$ cat src/rtl/load_store_pkg.sv
// Shared types and constants for the load/store unit.
// Optional feature macro: LOAD_STORE_SUBWORD_EN (byte/half access support).
package load_store_pkg;

  localparam int DATA_W = 32;

  // Access size encodings carried on req_size_i
  localparam logic [1:0] SIZE_BYTE = 2'b00;
  localparam logic [1:0] SIZE_HALF = 2'b01;
  localparam logic [1:0] SIZE_WORD = 2'b10;

  typedef enum logic [2:0] {
    ST_IDLE   = 3'd0,
    ST_LOAD   = 3'd1,
    ST_RMW_RD = 3'd2,
    ST_WRITE  = 3'd3,
    ST_RESP   = 3'd4,
    ST_ERR    = 3'd5
  } lsu_state_e;

  // True when a request must be rejected: bad size or address not aligned to it.
  function automatic logic req_illegal(input logic [1:0] size, input logic [1:0] off);
`ifdef LOAD_STORE_SUBWORD_EN
    logic bad;
    case (size)
      SIZE_BYTE: bad = 1'b0;
      SIZE_HALF: bad = off[0];
      SIZE_WORD: bad = (off != 2'b00);
      default:   bad = 1'b1;
    endcase
    return bad;
`else
    return (size != SIZE_WORD) || (off != 2'b00);
`endif
  endfunction

endpackage

$ cat src/rtl/load_store_lane_mod.sv
// Byte/half lane handling: load extraction with sign/zero extension and
// store merging of sub-word data into a previously read word. Combinational.
module load_store_lane_mod
  import load_store_pkg::*;
(
  input  logic [1:0]        size_i,
  input  logic [1:0]        offset_i,
  input  logic              unsigned_i,
  input  logic [DATA_W-1:0] rd_word_i,
  input  logic [DATA_W-1:0] old_word_i,
  input  logic [DATA_W-1:0] new_data_i,
  output logic [DATA_W-1:0] load_data_o,
  output logic [DATA_W-1:0] merged_word_o
);

  logic [7:0]  byte_sel;
  logic [15:0] half_sel;

  // Pick the addressed lane out of the read word and extend it
  always_comb begin
    byte_sel = rd_word_i[7:0];
    case (offset_i)
      2'd0:    byte_sel = rd_word_i[7:0];
      2'd1:    byte_sel = rd_word_i[15:8];
      2'd2:    byte_sel = rd_word_i[23:16];
      default: byte_sel = rd_word_i[31:24];
    endcase
    half_sel = offset_i[1] ? rd_word_i[31:16] : rd_word_i[15:0];
    case (size_i)
      SIZE_BYTE: load_data_o = unsigned_i ? {24'h0, byte_sel} : {{24{byte_sel[7]}}, byte_sel};
      SIZE_HALF: load_data_o = unsigned_i ? {16'h0, half_sel} : {{16{half_sel[15]}}, half_sel};
      default:   load_data_o = rd_word_i;
    endcase
  end

  // Replace only the addressed lane(s) of the old word with the store data
  always_comb begin
    merged_word_o = old_word_i;
    case (size_i)
      SIZE_BYTE: begin
        case (offset_i)
          2'd0:    merged_word_o[7:0]   = new_data_i[7:0];
          2'd1:    merged_word_o[15:8]  = new_data_i[7:0];
          2'd2:    merged_word_o[23:16] = new_data_i[7:0];
          default: merged_word_o[31:24] = new_data_i[7:0];
        endcase
      end
      SIZE_HALF: begin
        if (offset_i[1]) merged_word_o[31:16] = new_data_i[15:0];
        else             merged_word_o[15:0]  = new_data_i[15:0];
      end
      default: merged_word_o = new_data_i;
    endcase
  end

endmodule

$ cat src/rtl/load_store_unit_mod.sv
// Load/store unit: drives a word-wide data memory from MEM-stage requests.
// Optional feature macro: LOAD_STORE_SUBWORD_EN enables byte/half accesses
// (extension on loads, read-modify-write on stores). Without it only aligned
// word accesses are accepted; everything else is answered with misalign_o.
//
// Handshake: a request transfers on a rising edge where req_valid_i and
// req_ready_o are both high; req_ready_o is high only in IDLE, and the request
// fields are sampled only on that edge. rsp_valid_o is a one-cycle pulse with
// misalign_o and rsp_rdata_o valid alongside it; there is no back-pressure on
// the response.
module load_store_unit_mod
  import load_store_pkg::*;
#(
  parameter int N = 10
) (
  input  logic              clk,
  input  logic              rst_n,
  input  logic              req_valid_i,
  output logic              req_ready_o,
  input  logic              req_we_i,
  input  logic [1:0]        req_size_i,
  input  logic              req_unsigned_i,
  input  logic [N-1:0]      req_addr_i,
  input  logic [DATA_W-1:0] req_wdata_i,
  output logic              rsp_valid_o,
  output logic [DATA_W-1:0] rsp_rdata_o,
  output logic              misalign_o,
  output logic [N-1:0]      mem_address_o,
  output logic [DATA_W-1:0] mem_write_data_o,
  output logic              mem_write_en_o,
  input  logic [DATA_W-1:0] mem_read_data_i
);

  lsu_state_e        state_q;
  logic              rsp_valid_q;
  logic              misalign_q;
  logic [DATA_W-1:0] rdata_q;
  logic [N-1:0]      mem_addr_q;
  logic [DATA_W-1:0] mem_wdata_q;
  logic              mem_we_q;
  logic [DATA_W-1:0] load_data;

`ifdef LOAD_STORE_SUBWORD_EN
  logic [1:0]        off_q;
  logic [1:0]        size_q;
  logic              uns_q;
  logic [DATA_W-1:0] wdata_q;
  logic [DATA_W-1:0] merged_word;

  load_store_lane_mod u_lane (
    .size_i        (size_q),
    .offset_i      (off_q),
    .unsigned_i    (uns_q),
    .rd_word_i     (mem_read_data_i),
    .old_word_i    (mem_read_data_i),
    .new_data_i    (wdata_q),
    .load_data_o   (load_data),
    .merged_word_o (merged_word)
  );
`else
  logic unused_req_unsigned;
  assign unused_req_unsigned = req_unsigned_i;
  assign load_data = mem_read_data_i;
`endif

  // Request sequencing FSM; every output is a register or a state decode
  always_ff @(posedge clk or negedge rst_n) begin
    if (!rst_n) begin
      state_q     <= ST_IDLE;
      rsp_valid_q <= 1'b0;
      misalign_q  <= 1'b0;
      rdata_q     <= '0;
      mem_addr_q  <= '0;
      mem_wdata_q <= '0;
      mem_we_q    <= 1'b0;
`ifdef LOAD_STORE_SUBWORD_EN
      off_q       <= '0;
      size_q      <= '0;
      uns_q       <= 1'b0;
      wdata_q     <= '0;
`endif
    end else begin
      rsp_valid_q <= 1'b0;
      misalign_q  <= 1'b0;
      mem_we_q    <= 1'b0;
      case (state_q)
        ST_IDLE: begin
          rdata_q <= '0;
          if (req_valid_i) begin
            if (req_illegal(req_size_i, req_addr_i[1:0])) begin
              // Rejected without touching memory; response goes out next cycle
              state_q     <= ST_ERR;
              rsp_valid_q <= 1'b1;
              misalign_q  <= 1'b1;
            end else begin
              mem_addr_q <= {req_addr_i[N-1:2], 2'b00};
`ifdef LOAD_STORE_SUBWORD_EN
              off_q      <= req_addr_i[1:0];
              size_q     <= req_size_i;
              uns_q      <= req_unsigned_i;
              wdata_q    <= req_wdata_i;
`endif
              if (!req_we_i) begin
                state_q <= ST_LOAD;
`ifdef LOAD_STORE_SUBWORD_EN
              end else if (req_size_i != SIZE_WORD) begin
                state_q <= ST_RMW_RD;
`endif
              end else begin
                state_q     <= ST_WRITE;
                mem_we_q    <= 1'b1;
                mem_wdata_q <= req_wdata_i;
              end
            end
          end
        end
        ST_LOAD: begin
          rdata_q     <= load_data;
          rsp_valid_q <= 1'b1;
          state_q     <= ST_RESP;
        end
        ST_RMW_RD: begin
`ifdef LOAD_STORE_SUBWORD_EN
          mem_wdata_q <= merged_word;
          mem_we_q    <= 1'b1;
          state_q     <= ST_WRITE;
`else
          state_q     <= ST_IDLE;
`endif
        end
        ST_WRITE: begin
          rdata_q     <= '0;
          rsp_valid_q <= 1'b1;
          state_q     <= ST_RESP;
        end
        ST_RESP: state_q <= ST_IDLE;
        ST_ERR:  state_q <= ST_IDLE;
        default: state_q <= ST_IDLE;
      endcase
    end
  end

  assign req_ready_o      = (state_q == ST_IDLE);
  assign rsp_valid_o      = rsp_valid_q;
  assign rsp_rdata_o      = rdata_q;
  assign misalign_o       = misalign_q;
  assign mem_address_o    = mem_addr_q;
  assign mem_write_data_o = mem_wdata_q;
  assign mem_write_en_o   = mem_we_q;

endmodule

$ cat config.mk
export PLATFORM = ihp-sg13g2
export DESIGN_NAME = load_store_unit_mod
export DESIGN_NICKNAME = d
export VERILOG_FILES = /design/src/rtl/load_store_pkg.sv /design/src/rtl/load_store_lane_mod.sv /design/src/rtl/load_store_unit_mod.sv
export SDC_FILE = /design/constraint.sdc
export NUM_CORES = 1
export LEC_CHECK = 0
export BUFFER_PORTS_ARGS = -buffer_cell sg13g2_buf_2
export CORE_MARGIN = 20
export CORE_UTILIZATION = 50
export CTS_CLUSTER_DIAMETER = 40
export DETAILED_ROUTE_END_ITERATION = 10
export PLACE_DENSITY = 0.95
export SLEW_MARGIN = 10
export SYNTH_ARGS = -nofsm -noshare
export SYNTH_HDL_FRONTEND = slang
export SYNTH_SLANG_ARGS = --single-unit
$ cat constraint.sdc
create_clock -name clk -period 2.9 [get_ports clk]
set_input_delay 0.58 -clock clk [delete_from_list [all_inputs] [get_ports clk]]
set_output_delay 0.58 -clock clk [all_outputs]
set_load 0.05 [all_outputs]
Word level (Yosys, flattened, before mapping)
Index checks and enable logic that the tools add are counted.
{"block": "totals", "output_inout_bits": 78, "ff_bits": 78, "word_cells": 33}
{"block": "classes", "n_bitwise": 1, "eq_ne": 4, "mux": 13, "n_reduce_logical": 8}
{"operator": "32-bit case mux with 2 select lines", "n": 1}
{"operator": "1-bit 2-to-1 mux", "n": 7}
{"operator": "3-bit 2-to-1 mux", "n": 2}
{"operator": "3-bit case mux with 2 select lines", "n": 1}
{"operator": "2-bit inequality test, second input constant", "n": 2}
{"operator": "4-bit AND reduction", "n": 1}
{"operator": "2-bit nonzero test", "n": 2}
{"operator": "2-bit OR reduction", "n": 2}
{"operator": "3-bit by 1-bit equality test with 1-bit output, second input constant", "n": 1}
{"operator": "3-bit by 2-bit equality test with 1-bit output, second input constant", "n": 1}
{"operator": "3-bit zero test", "n": 1}
{"operator": "3-bit AND reduction", "n": 1}
{"operator": "2-bit 2-to-1 mux", "n": 1}
{"operator": "1-bit case mux with 2 select lines", "n": 1}
{"operator": "1-bit logical OR", "n": 1}
{"operator": "1-bit NOT", "n": 1}

Depth between registers and ports, before layout
Gate-level depths: netlist of the first run.
{"block": "depth", "word_depth": 5, "depth_mapped": 7}

Worst setup path after synthesis of the first run
No wires, ideal clock.
{"block": "synth_timing", "path_type": "input-to-reg", "startpoint": "input port req_size_i[1]", "endpoint": "register mem_wdata_q[10], in the netlist mem_write_data_o[10]", "arrival_time_ns": 1.287, "setup_ns": 0.121, "path_stages": 6, "path_buffers": 2, "setup_slack_ns": 1.493, "path_cell_list": "inv_1 -> nor4_2 -> nand3_1 -> buf_4 -> buf_8 -> mux2_1"}
{"block": "synth_via", "elab_chain_cells": 4}
{"item": "start: declaration", "line": "load_store_unit_mod.sv:21", "text": "input logic [1:0] req_size_i,"}
{"item": "2-bit inequality test", "line": "load_store_pkg.sv:33", "text": "return (size != SIZE_WORD) || (off != 2'b00);"}
{"item": "1-bit logical OR", "line": "load_store_pkg.sv:33"}
{"item": "1-bit NOT (no line)"}
{"item": "4-bit AND reduction (no line)"}
{"item": "end signal: assignment", "line": "load_store_unit_mod.sv:112", "text": "mem_wdata_q <= req_wdata_i;"}
{"item": "end: declaration", "line": "load_store_unit_mod.sv:39", "text": "logic [DATA_W-1:0] mem_wdata_q;"}
Every way passes these cells.
A chain may end at the register's enable or synchronous reset.

Final worst setup path of the first run
{"block": "layout_timing", "startpoint": "input port req_size_i[1]", "endpoint": "register mem_wdata_q[2], in the netlist mem_write_data_o[2]"}
The elaborated chain is that of the path after synthesis.

==> flow_summary_export.csv, run 1 <==
group,metric,value,unit
routing,wl_metal2,5940,µm
synth,ys_ff_latch,78,
clock_tree,clock-sinks,78,
routing,drtPass1Iterations,4,
final_layout,final_common_cell,"buf_2",
final_layout,multi_input_area,0.00120,mm²
synth,synth_top_area_share,71.0,%
clock_tree,clk_latency,330,ps
clock_tree,cts-htree-levels,4,
clock_tree,cts_tree,"built",
place,dpl.cell_count,381,
floorplan,ios,159,
floorplan,rows,26,
synth,yosys_warnings,1,
floorplan,coreArea,0.0101,mm²
timing,setup_viol,0,
setup_path,path_max_fanout,8,
clock_tree,hold_buffers,0,
floorplan,die_y,144,µm
job,cap_violations,0,
clock_tree,path_clk_slew,30,ps
final_layout,syn2layout_area_growth,34.5,%
place,postPlaceCellArea,0.00683,mm²
timing,tightest_slew,431,ps
setup_path,critPathLaunchType,"primary input",
timing,hold_viol,0,
synth,synth_area,0.00538,mm²
final_layout,nFillCells,425,
routing,remaining_drc_errors,0,
final_layout,diodes,0,
global_route,grt_pass1_wl,17400,µm
synth,netlist_top_cells_area,"dfrbpq_1, mux2_1, a22oi_1",
timing,fin_tns_setup,0,ps
pwr,ir_drop,7.65,mV
routing,highest_layer,"Metal5",
synth,ys_seq_area_share,71.0,%
place,gp_congestion,0.594,
routing,vias_per_cell,5.58,
timing,drv_fanout,1,
setup_path,timing.rr.start,"state_q[2]$_DFFE_PN0P_",
place,place_ws,846,ps
timing,period_share,58.4,%
pwr,pwr_density_cell,526,mW/mm²
routing,drt-wirelength-per-cell,30.6,µm
final_layout,stdcell_count,400,
global_route,grt_pass1_vias,2365,
timing,fmax,591,MHz
routing,wl_metal4,292,µm
hold_path,min_from,"mem_write_data_o[12]$_DFFE_PN0P_",
global_route,antenna_found_initial,0,
setup_path,critPathLaunch,"req_size_i[1]",
timing,period_needed,1690,ps
timing,slew_violations,0,
hold_path,min_path_type,"reg2reg",
synth,synth.largest_area_cell,"dfrbpq_1",
routing,drtIter0Drc,123,
timing,rsz0062_at_grt,"no",
clock_tree,cts-resized-gates,0,
global_route,grt_max_degree,17,
floorplan,die_area,0.0207,mm²
pwr,p_leak,241,nW
global_route,grt.overflow.total,0,
clock_tree,cts_made_buffers,17,
setup_path,crit_required,3110,ps
place,dp_hpwl,10100,µm
floorplan,die-width,144,µm
synth,avgSynthCellArea,25.4,µm²
setup_path,critPathKind,"in2reg",
timing,relSlewSlack,82.8,%
run_status,violations,"fanout limit",
final_layout,layout_common_cells,"buf_2, dfrbpq_1, mux2_1",
synth,synthDistinctLibCells,18,
timing,fin_skew,3.34,ps
setup_path,endpoint_kind,"flip-flop",
final_layout,seq_area,0.00382,mm²
run_status,status,"finished with violations",
timing,final.setup.worst_slack,1210,ps
setup_path,critPathArrivalTime,1910,ps
clock_tree,cts-root-buf,"buf_4",
routing,ant_nets,0,
routing,wl,12200,µm
clock_tree,post-cts-setup-buffer-count,0,
final_layout,drive_above_1_share,44.5,%
place,portBuffers,155,
global_route,grt_usage,8.02,%
floorplan,num_tap_cells,0,
clock_tree,cts_max_path_buffers,2,
floorplan,start_util,53.1,%
final_layout,fin_nets,481,
synth,synth_cells,212,
routing,wl_metal3,6000,µm
routing,via_count,2232,
final_layout,final_area,0.00724,mm²
## cell families (layout without fill, tap and decap cells)
logic type / count (synthesis) / in the layout / share of synthesized area (%)
compound gates: 35 / 35 / 7.03
flops: 78 / 78 / 71.0
other cells: 1 / 2 / 0.135
simple gates: 8 / 8 / 1.75
mux: 40 / 40 / 13.5
buf+inv: 50 / 237 / 6.58
## Yosys cell counts
cell      count
nand2_2       2
nor3_1        1
buf_4         1
inv_2         1
mux2_1       40
a22oi_1      32
nor4_2        1
nor2_1        1
nand3_1       1
tielo         1
nor3_2        1
inv_1        36
buf_8         3
dfrbpq_1     78
a21o_1        1
buf_1         9
o21ai_1       2
nand2b_1      1
## power breakdown
group	total, W	internal [W]	switching [W]
clock network	0.000676	0.000417	0.000258
logic	0.00112	0.000333	0.000788
registers	0.00201	0.00190	0.000108
## sequential cells by signal (all words and copies together) (netlist names)
signal,flops
misalign_o,1
rsp_valid_o,1
rsp_rdata_o,32
mem_write_data_o,32
state_q,3
mem_address_o,8
mem_write_en_o,1
## per-layer routing
layer | vias up | global-route usage, %
Metal4 | 2 | 0
Metal5 | - | 0
Metal1 | 1158 | -
Metal2 | 1025 | 19.6
Metal3 | 47 | 13.2
## stage by stage
stage / util [%] / hold slack, ps / total power, W
2_1_floorplan: - / 301 / 0.00274
3_3_place_gp: 67.4 / 303 / 0.00311
3_5_place_dp: 67.4 / 310 / 0.00314
4_1_cts: 71.4 / 319 / 0.00383
5_1_grt: 71.4 / 324 / 0.00394
6_report: 71.4 / 316 / 0.00380
## worst max-delay path: stages
cell and delay, ps:
buf_2 50, inv_1 30, nor4_2 250, nand3_1 450
buf_2 210, buf_1 170, mux2_1 160
## final timing paths
| check | end | slack [ps] | cells past startpoint |
|---|---|---|---|
| max | mem_write_data_o[2]$_DFFE_PN0P_ | 1210 | 7 |
| min | mem_write_data_o[12]$_DFFE_PN0P_ | 320 | 1 |
| max reg2reg | mem_write_data_o[2]$_DFFE_PN0P_ | 1360 | 7 |
| min reg2reg | mem_write_data_o[12]$_DFFE_PN0P_ | 320 | 1 |
| max in group asynchronous | rsp_rdata_o[2]$_DFFE_PN0P_ | 1720 | 4 |
| min in group asynchronous | mem_address_o[4]$_DFFE_PN0P_ | 460 | 1 |
## cell type report
cell class / instances / share of cell area, %
clock buffer: 17 / 5.41
clock inverter: 2 / 0.150
inverter: 37 / 2.81
multi-input combinational: 83 / 16.6
sequential: 78 / 52.8
tie: 2 / 0.201
timing repair buffer: 181 / 22.1
Note: power is estimated with default switching activity, not from simulation.
==> run 2: changes to the inputs <==
Settings changed: CORE_UTILIZATION 50 to 42, PLACE_DENSITY 0.95 to 0.86.
Clock period 2.9 ns to 1.5 ns, I/O delays scaled along.
==> run 2 against run 1 <==
  * The flow still finishes with violations (fanout limit)
  * Setup slack lost 940 ps
  * Hold slack lost 170 ps
  * Combinational power grew 93%
  * Core utilization shrank 12 points
  * Routed wire length shrank 2.6%
  * Non-clock buffer count grew 6
  * Clock skew shrank 0.61 ps
  * Critical path type is now reg2reg
  * Total power grew 93%
  * Final cell count grew 1.5%
  * Critical path depth is the same
  * Flip-flop and latch count is the same
  * Design area grew 0.83%
  * Largest power group unchanged
  * Highest routed layer is now Metal4
==> flow_summary_export.csv, run 2 (synthesis results as in run 1) <==
group,metric,value,unit
run_status,status,"finished with violations",
run_status,violations,"fanout limit",
routing,wl_metal3,5780,µm
floorplan,ios,159,
final_layout,nFillCells,611,
place,postPlaceCellArea,0.00689,mm²
setup_path,endpoint_kind,"flip-flop",
global_route,grt_max_degree,17,
global_route,grt_usage,6.99,%
floorplan,coreArea,0.0124,mm²
job,cap_violations,0,
clock_tree,clk_latency,330,ps
timing,period_share,81.9,%
routing,ant_nets,0,
setup_path,timing.rr.start,"state_q[2]$_DFFE_PN0P_",
clock_tree,post-cts-setup-buffer-count,0,
timing,drv_fanout,1,
final_layout,final_area,0.00730,mm²
timing,slew_violations,0,
final_layout,fin_nets,487,
clock_tree,cts-resized-gates,0,
setup_path,critPathKind,"reg2reg",
routing,drtIter0Drc,55,
timing,hold_viol,0,
timing,period_needed,1230,ps
clock_tree,cts_tree,"built",
floorplan,die_area,0.0235,mm²
global_route,antenna_found_initial,0,
setup_path,crit_required,1710,ps
clock_tree,cts-root-buf,"buf_4",
setup_path,critPathArrivalTime,1440,ps
timing,tightest_slew,222,ps
routing,vias_per_cell,5.33,
routing,remaining_drc_errors,0,
place,dp_hpwl,9890,µm
setup_path,path_max_fanout,8,
clock_tree,cts_made_buffers,17,
floorplan,die-width,153,µm
global_route,grt.overflow.total,0,
final_layout,drive_above_1_share,44.6,%
floorplan,die_y,153,µm
routing,drt-wirelength-per-cell,29.4,µm
timing,fin_tns_setup,0,ps
routing,highest_layer,"Metal4",
pwr,power.total,0.00734,W
pwr,pwr_density_cell,1010,mW/mm²
clock_tree,path_clk_slew,30,ps
timing,fmax,814,MHz
final_layout,final_common_cell,"buf_2",
pwr,p_leak,373,nW
global_route,grt_pass1_wl,17900,µm
routing,wl_metal2,6120,µm
timing,relSlewSlack,91.1,%
final_layout,final_util,59.0,%
final_layout,syn2layout_area_growth,35.6,%
routing,via_count,2166,
place,portBuffers,155,
routing,wl_metal4,24,µm
timing,final.setup.worst_slack,271,ps
final_layout,layout_common_cells,"buf_2, dfrbpq_1, mux2_1",
routing,drtPass1Iterations,4,
pwr,ir_drop,13.0,mV
timing,fin_skew,2.73,ps
floorplan,rows,29,
floorplan,start_util,43.5,%
timing,rsz0062_at_grt,"no",
floorplan,num_tap_cells,0,
place,place_ws,183,ps
clock_tree,clock-sinks,78,
clock_tree,hold_buffers,0,
setup_path,critPathLaunchType,"flip-flop",
hold_path,min_from,"mem_read_data_i[6]",
clock_tree,cts-htree-levels,4,
setup_path,critPathLaunch,"state_q[2]$_DFFE_PN0P_",
global_route,grt_pass1_vias,2487,
timing,setup_viol,0,
hold_path,min_path_type,"in2reg",
routing,wl,11900,µm
final_layout,diodes,0,
clock_tree,cts_max_path_buffers,2,
place,gp_congestion,0.585,
-- run 2: cell types whose count changed in the layout (fill, tap and decap cells not counted), sizes merged --
cell,before,now
buf,198,204
-- run 2: power breakdown --
group	internal, W	total [W]	switching (W)
registers	0.00367	0.00388	0.000201
logic	0.000649	0.00216	0.00151
clock network	0.000806	0.00131	0.000504
total	0.00513	0.00734	0.00221
-- run 2: path summary, 6_finish.rpt --
path / endpoint / slack (ps) / depth (start not counted)
setup reg to reg: mem_write_data_o[26]$_DFFE_PN0P_ / 270 / 7
hold / removal: rsp_rdata_o[6]$_DFFE_PN0P_ / 150 / 3
min in group asynchronous: mem_write_data_o[9]$_DFFE_PN0P_ / 200 / 1
hold reg to reg: mem_write_data_o[6]$_DFFE_PN0P_ / 310 / 1
max in group asynchronous: rsp_rdata_o[0]$_DFFE_PN0P_ / 880 / 3
setup / recovery: mem_write_data_o[26]$_DFFE_PN0P_ / 270 / 7
-- run 2: final cells by class --
cell class	count	area [µm²]	area share (%)
clock buffers	17	392	5.37
tie cells	2	14.5	0.199
clock inverters	2	10.9	0.149
repair buffers	187	1660	22.7
inverters	37	203	2.78
multi-input cells	83	1200	16.4
flip-flops and latches	78	3820	52.4
-- run 2: routing by layer --
layer | vias to the layer above | GRT usage [%]
Metal2 | 982 | 16.3
Metal1 | 1174 | -
Metal4 | 0 | 0
Metal5 | - | 0
Metal3 | 10 | 12.1
-- run 2: critical path: stages (launching register included) --
cell      delay, ps
dfrbpq_1        200
nor3_2          150
nand2_2         110
inv_2            50
nand3_1         110
buf_4           130
buf_1           180
mux2_1          180
-- run 2: per-stage QoR --
stage / hold WS [ps] / instances
finish: 146 / 406
floorplan: 301 / 213
CTS: 133 / 406
global route: 118 / 406
global placement: 303 / 387
detailed placement: 308 / 387
==> run 3: changes to the inputs <==
Clock period 1.5 ns to 0.99 ns, I/O delays scaled along.
==> run 3 against run 2 <==
  * The flow finishes with violations (fanout limit, setup timing)
  * Register-to-register slack got worse by 280 ps
  * First-iteration DRC count increased by 36%
  * Clock power up 67%
  * Routed wire length up 3.6%
  * Sequential share of layout area shrank 2.4 points
  * Critical path type is now reg2out
  * Largest cell class unchanged
  * Largest power group unchanged
==> flow_summary_export.csv, run 3 (synthesis results as in run 1) <==
group,metric,value,unit
run_status,status,"finished with violations",
run_status,violations,"fanout limit, setup timing",
pwr,share_comb_of_total_power,30.0,%
final_layout,diodes,0,
global_route,grt.overflow.total,0,
global_route,antenna_found_initial,0,
final_layout,stdcell_count,427,
job,cap_violations,0,
timing,period_needed,1030,ps
timing,period_share,104,%
setup_path,critPathArrivalTime,830,ps
routing,drtPass1Iterations,4,
floorplan,start_util,43.5,%
place,dpl.cell_count,391,
place,postPlaceCellArea,0.00706,mm²
clock_tree,cts-root-buf,"buf_4",
pwr,netSwitchingPower,0.00344,W
global_route,grt_pass1_wl,18200,µm
routing,drt-wirelength-per-cell,28.9,µm
floorplan,rows,29,
timing,setup_viol,15,
timing,drv_fanout,1,
global_route,grt_usage,7.19,%
final_layout,syn2layout_area_growth,42.3,%
clock_tree,cts-htree-levels,4,
place,portBuffers,155,
setup_path,crit_required,790,ps
floorplan,die_area,0.0235,mm²
timing,fmax,968,MHz
setup_path,critPathKind,"reg2out",
final_layout,final_util,61.9,%
final_layout,layout_common_cells,"buf_2, dfrbpq_1, mux2_1",
pwr,pwr_density_cell,1500,mW/mm²
setup_path,path_cells,"nor3_2 > buf_2 > buf_8",
setup_path,path_max_fanout,2,
final_layout,final_area,0.00766,mm²
pwr,switching_share,29.9,%
clock_tree,cts_tree,"built",
clock_tree,clock-sinks,78,
floorplan,ios,159,
timing,rsz0062_at_grt,"yes",
clock_tree,cts_made_buffers,17,
global_route,grt_pass1_vias,2405,
clock_tree,hold_buffers,0,
routing,remaining_drc_errors,0,
pwr,p_leak,358,nW
timing,fin_tns_setup,-117,ps
routing,vias_per_cell,5.12,
timing,relSlewSlack,91.1,%
final_layout,final_common_cell,"buf_2",
setup_path,endpoint_kind,"output pin",
hold_path,min_path_type,"in2reg",
timing,hold_viol,0,
place,gp_congestion,0.581,
global_route,grt_max_degree,17,
timing,fin_skew,2.25,ps
final_layout,fin_nets,495,
pwr,ir_drop,16.7,mV
routing,ant_nets,0,
routing,wl,12400,µm
clock_tree,path_clk_slew,30,ps
floorplan,die_y,153,µm
pwr,clkPwrFrac,19.1,%
timing,slew_violations,0,
setup_path,critPathLaunchType,"flip-flop",
timing,final.setup.worst_slack,-42.9,ps
place,dp_hpwl,10100,µm
pwr,p_int,0.00805,W
timing,tightest_slew,223,ps
final_layout,drive_above_1_share,47.8,%
pwr,power.total,0.0115,W
floorplan,num_tap_cells,0,
setup_path,crit_slowest_cell,"dfrbpq_1",
floorplan,die-width,153,µm
clock_tree,cts_max_path_buffers,2,
setup_path,cpPeakStageDelay,180,ps
floorplan,coreArea,0.0124,mm²
routing,via_count,2186,
routing,drtIter0Drc,75,
clock_tree,clk_latency,330,ps
pwr,p_seq_share,51.0,%
==> run 3: timing repair <==
action                                  CTS  global route
pin swaps                                 2             1
endpoints found under the setup margin   30            64
endpoints found under the hold margin     0             0
setup buffers                             1             3
gates resized for setup                   7             4
==> run 3: layout make-up <==
type	instances	area, µm²
Clock inverter	2	10.9
Tie cell	2	14.5
Clock buffer	30	486
Timing Repair Buffer	195	1910
Fill cell	600	4710
Sequential cell	78	3820
Multi-Input combinational cell	83	1210
Inverter	37	203
==> run 3: path summary, 6_finish.rpt <==
check	start	end	slack, ps	depth (start not counted)
setup / recovery	state_q[2]$_DFFE_PN0P_	req_ready_o	-40	3
hold / removal	mem_read_data_i[30]	rsp_rdata_o[30]$_DFFE_PN0P_	50	3
setup reg to reg	state_q[2]$_DFFE_PN0P_	mem_write_data_o[14]$_DFFE_PN0P_	-10	7
hold reg to reg	mem_write_data_o[15]$_DFFE_PN0P_	mem_write_data_o[15]$_DFFE_PN0P_	320	1
max in group asynchronous	rst_n	mem_write_data_o[7]$_DFFE_PN0P_	560	2
min in group asynchronous	rst_n	mem_write_data_o[5]$_DFFE_PN0P_	130	1
==> run 3: worst max-delay path: cells and delay by family, from the launching register on <==
family,cells,cell delay (ps)
buffers and inverters,2,200
flip-flops,1,180
AND/OR/NAND/NOR,1,120
==> run 3: stage by stage <==
| stage | worst slack, ps | hold WS (ps) |
|---|---|---|
| 6_report | -42.9 | 48.7 |
| 5_1_grt | -95.4 | 25.4 |
| 2_1_floorplan | -237 | 295 |
| 3_3_place_gp | -59.4 | 303 |
| 4_1_cts | -49.3 | 34.9 |
| 3_5_place_dp | -83.3 | 306 |
==> run 3: routing by layer <==
| metal | global-route usage (%) | wire (µm) | up-vias |
|---|---|---|---|
| Metal3 | 12.1 | 5810 | 16 |
| Metal1 | - | - | 1194 |
| Metal2 | 17.2 | 6460 | 976 |
| Metal4 | 0 | 84 | 0 |
| Metal5 | 0 | 0 | - |
==> run 3: power by group through the flow <==
stage / clock network (W) / registers [W] / logic [W]
final: 0.00219 / 0.00586 / 0.00344
after global routing: 0.00236 / 0.00593 / 0.00363
after CTS: 0.00224 / 0.00587 / 0.00345
after detailed placement: 0 / 0.00590 / 0.00338
after global placement: 0 / 0.00588 / 0.00331
after floorplan: 0 / 0.00733 / 0.000699
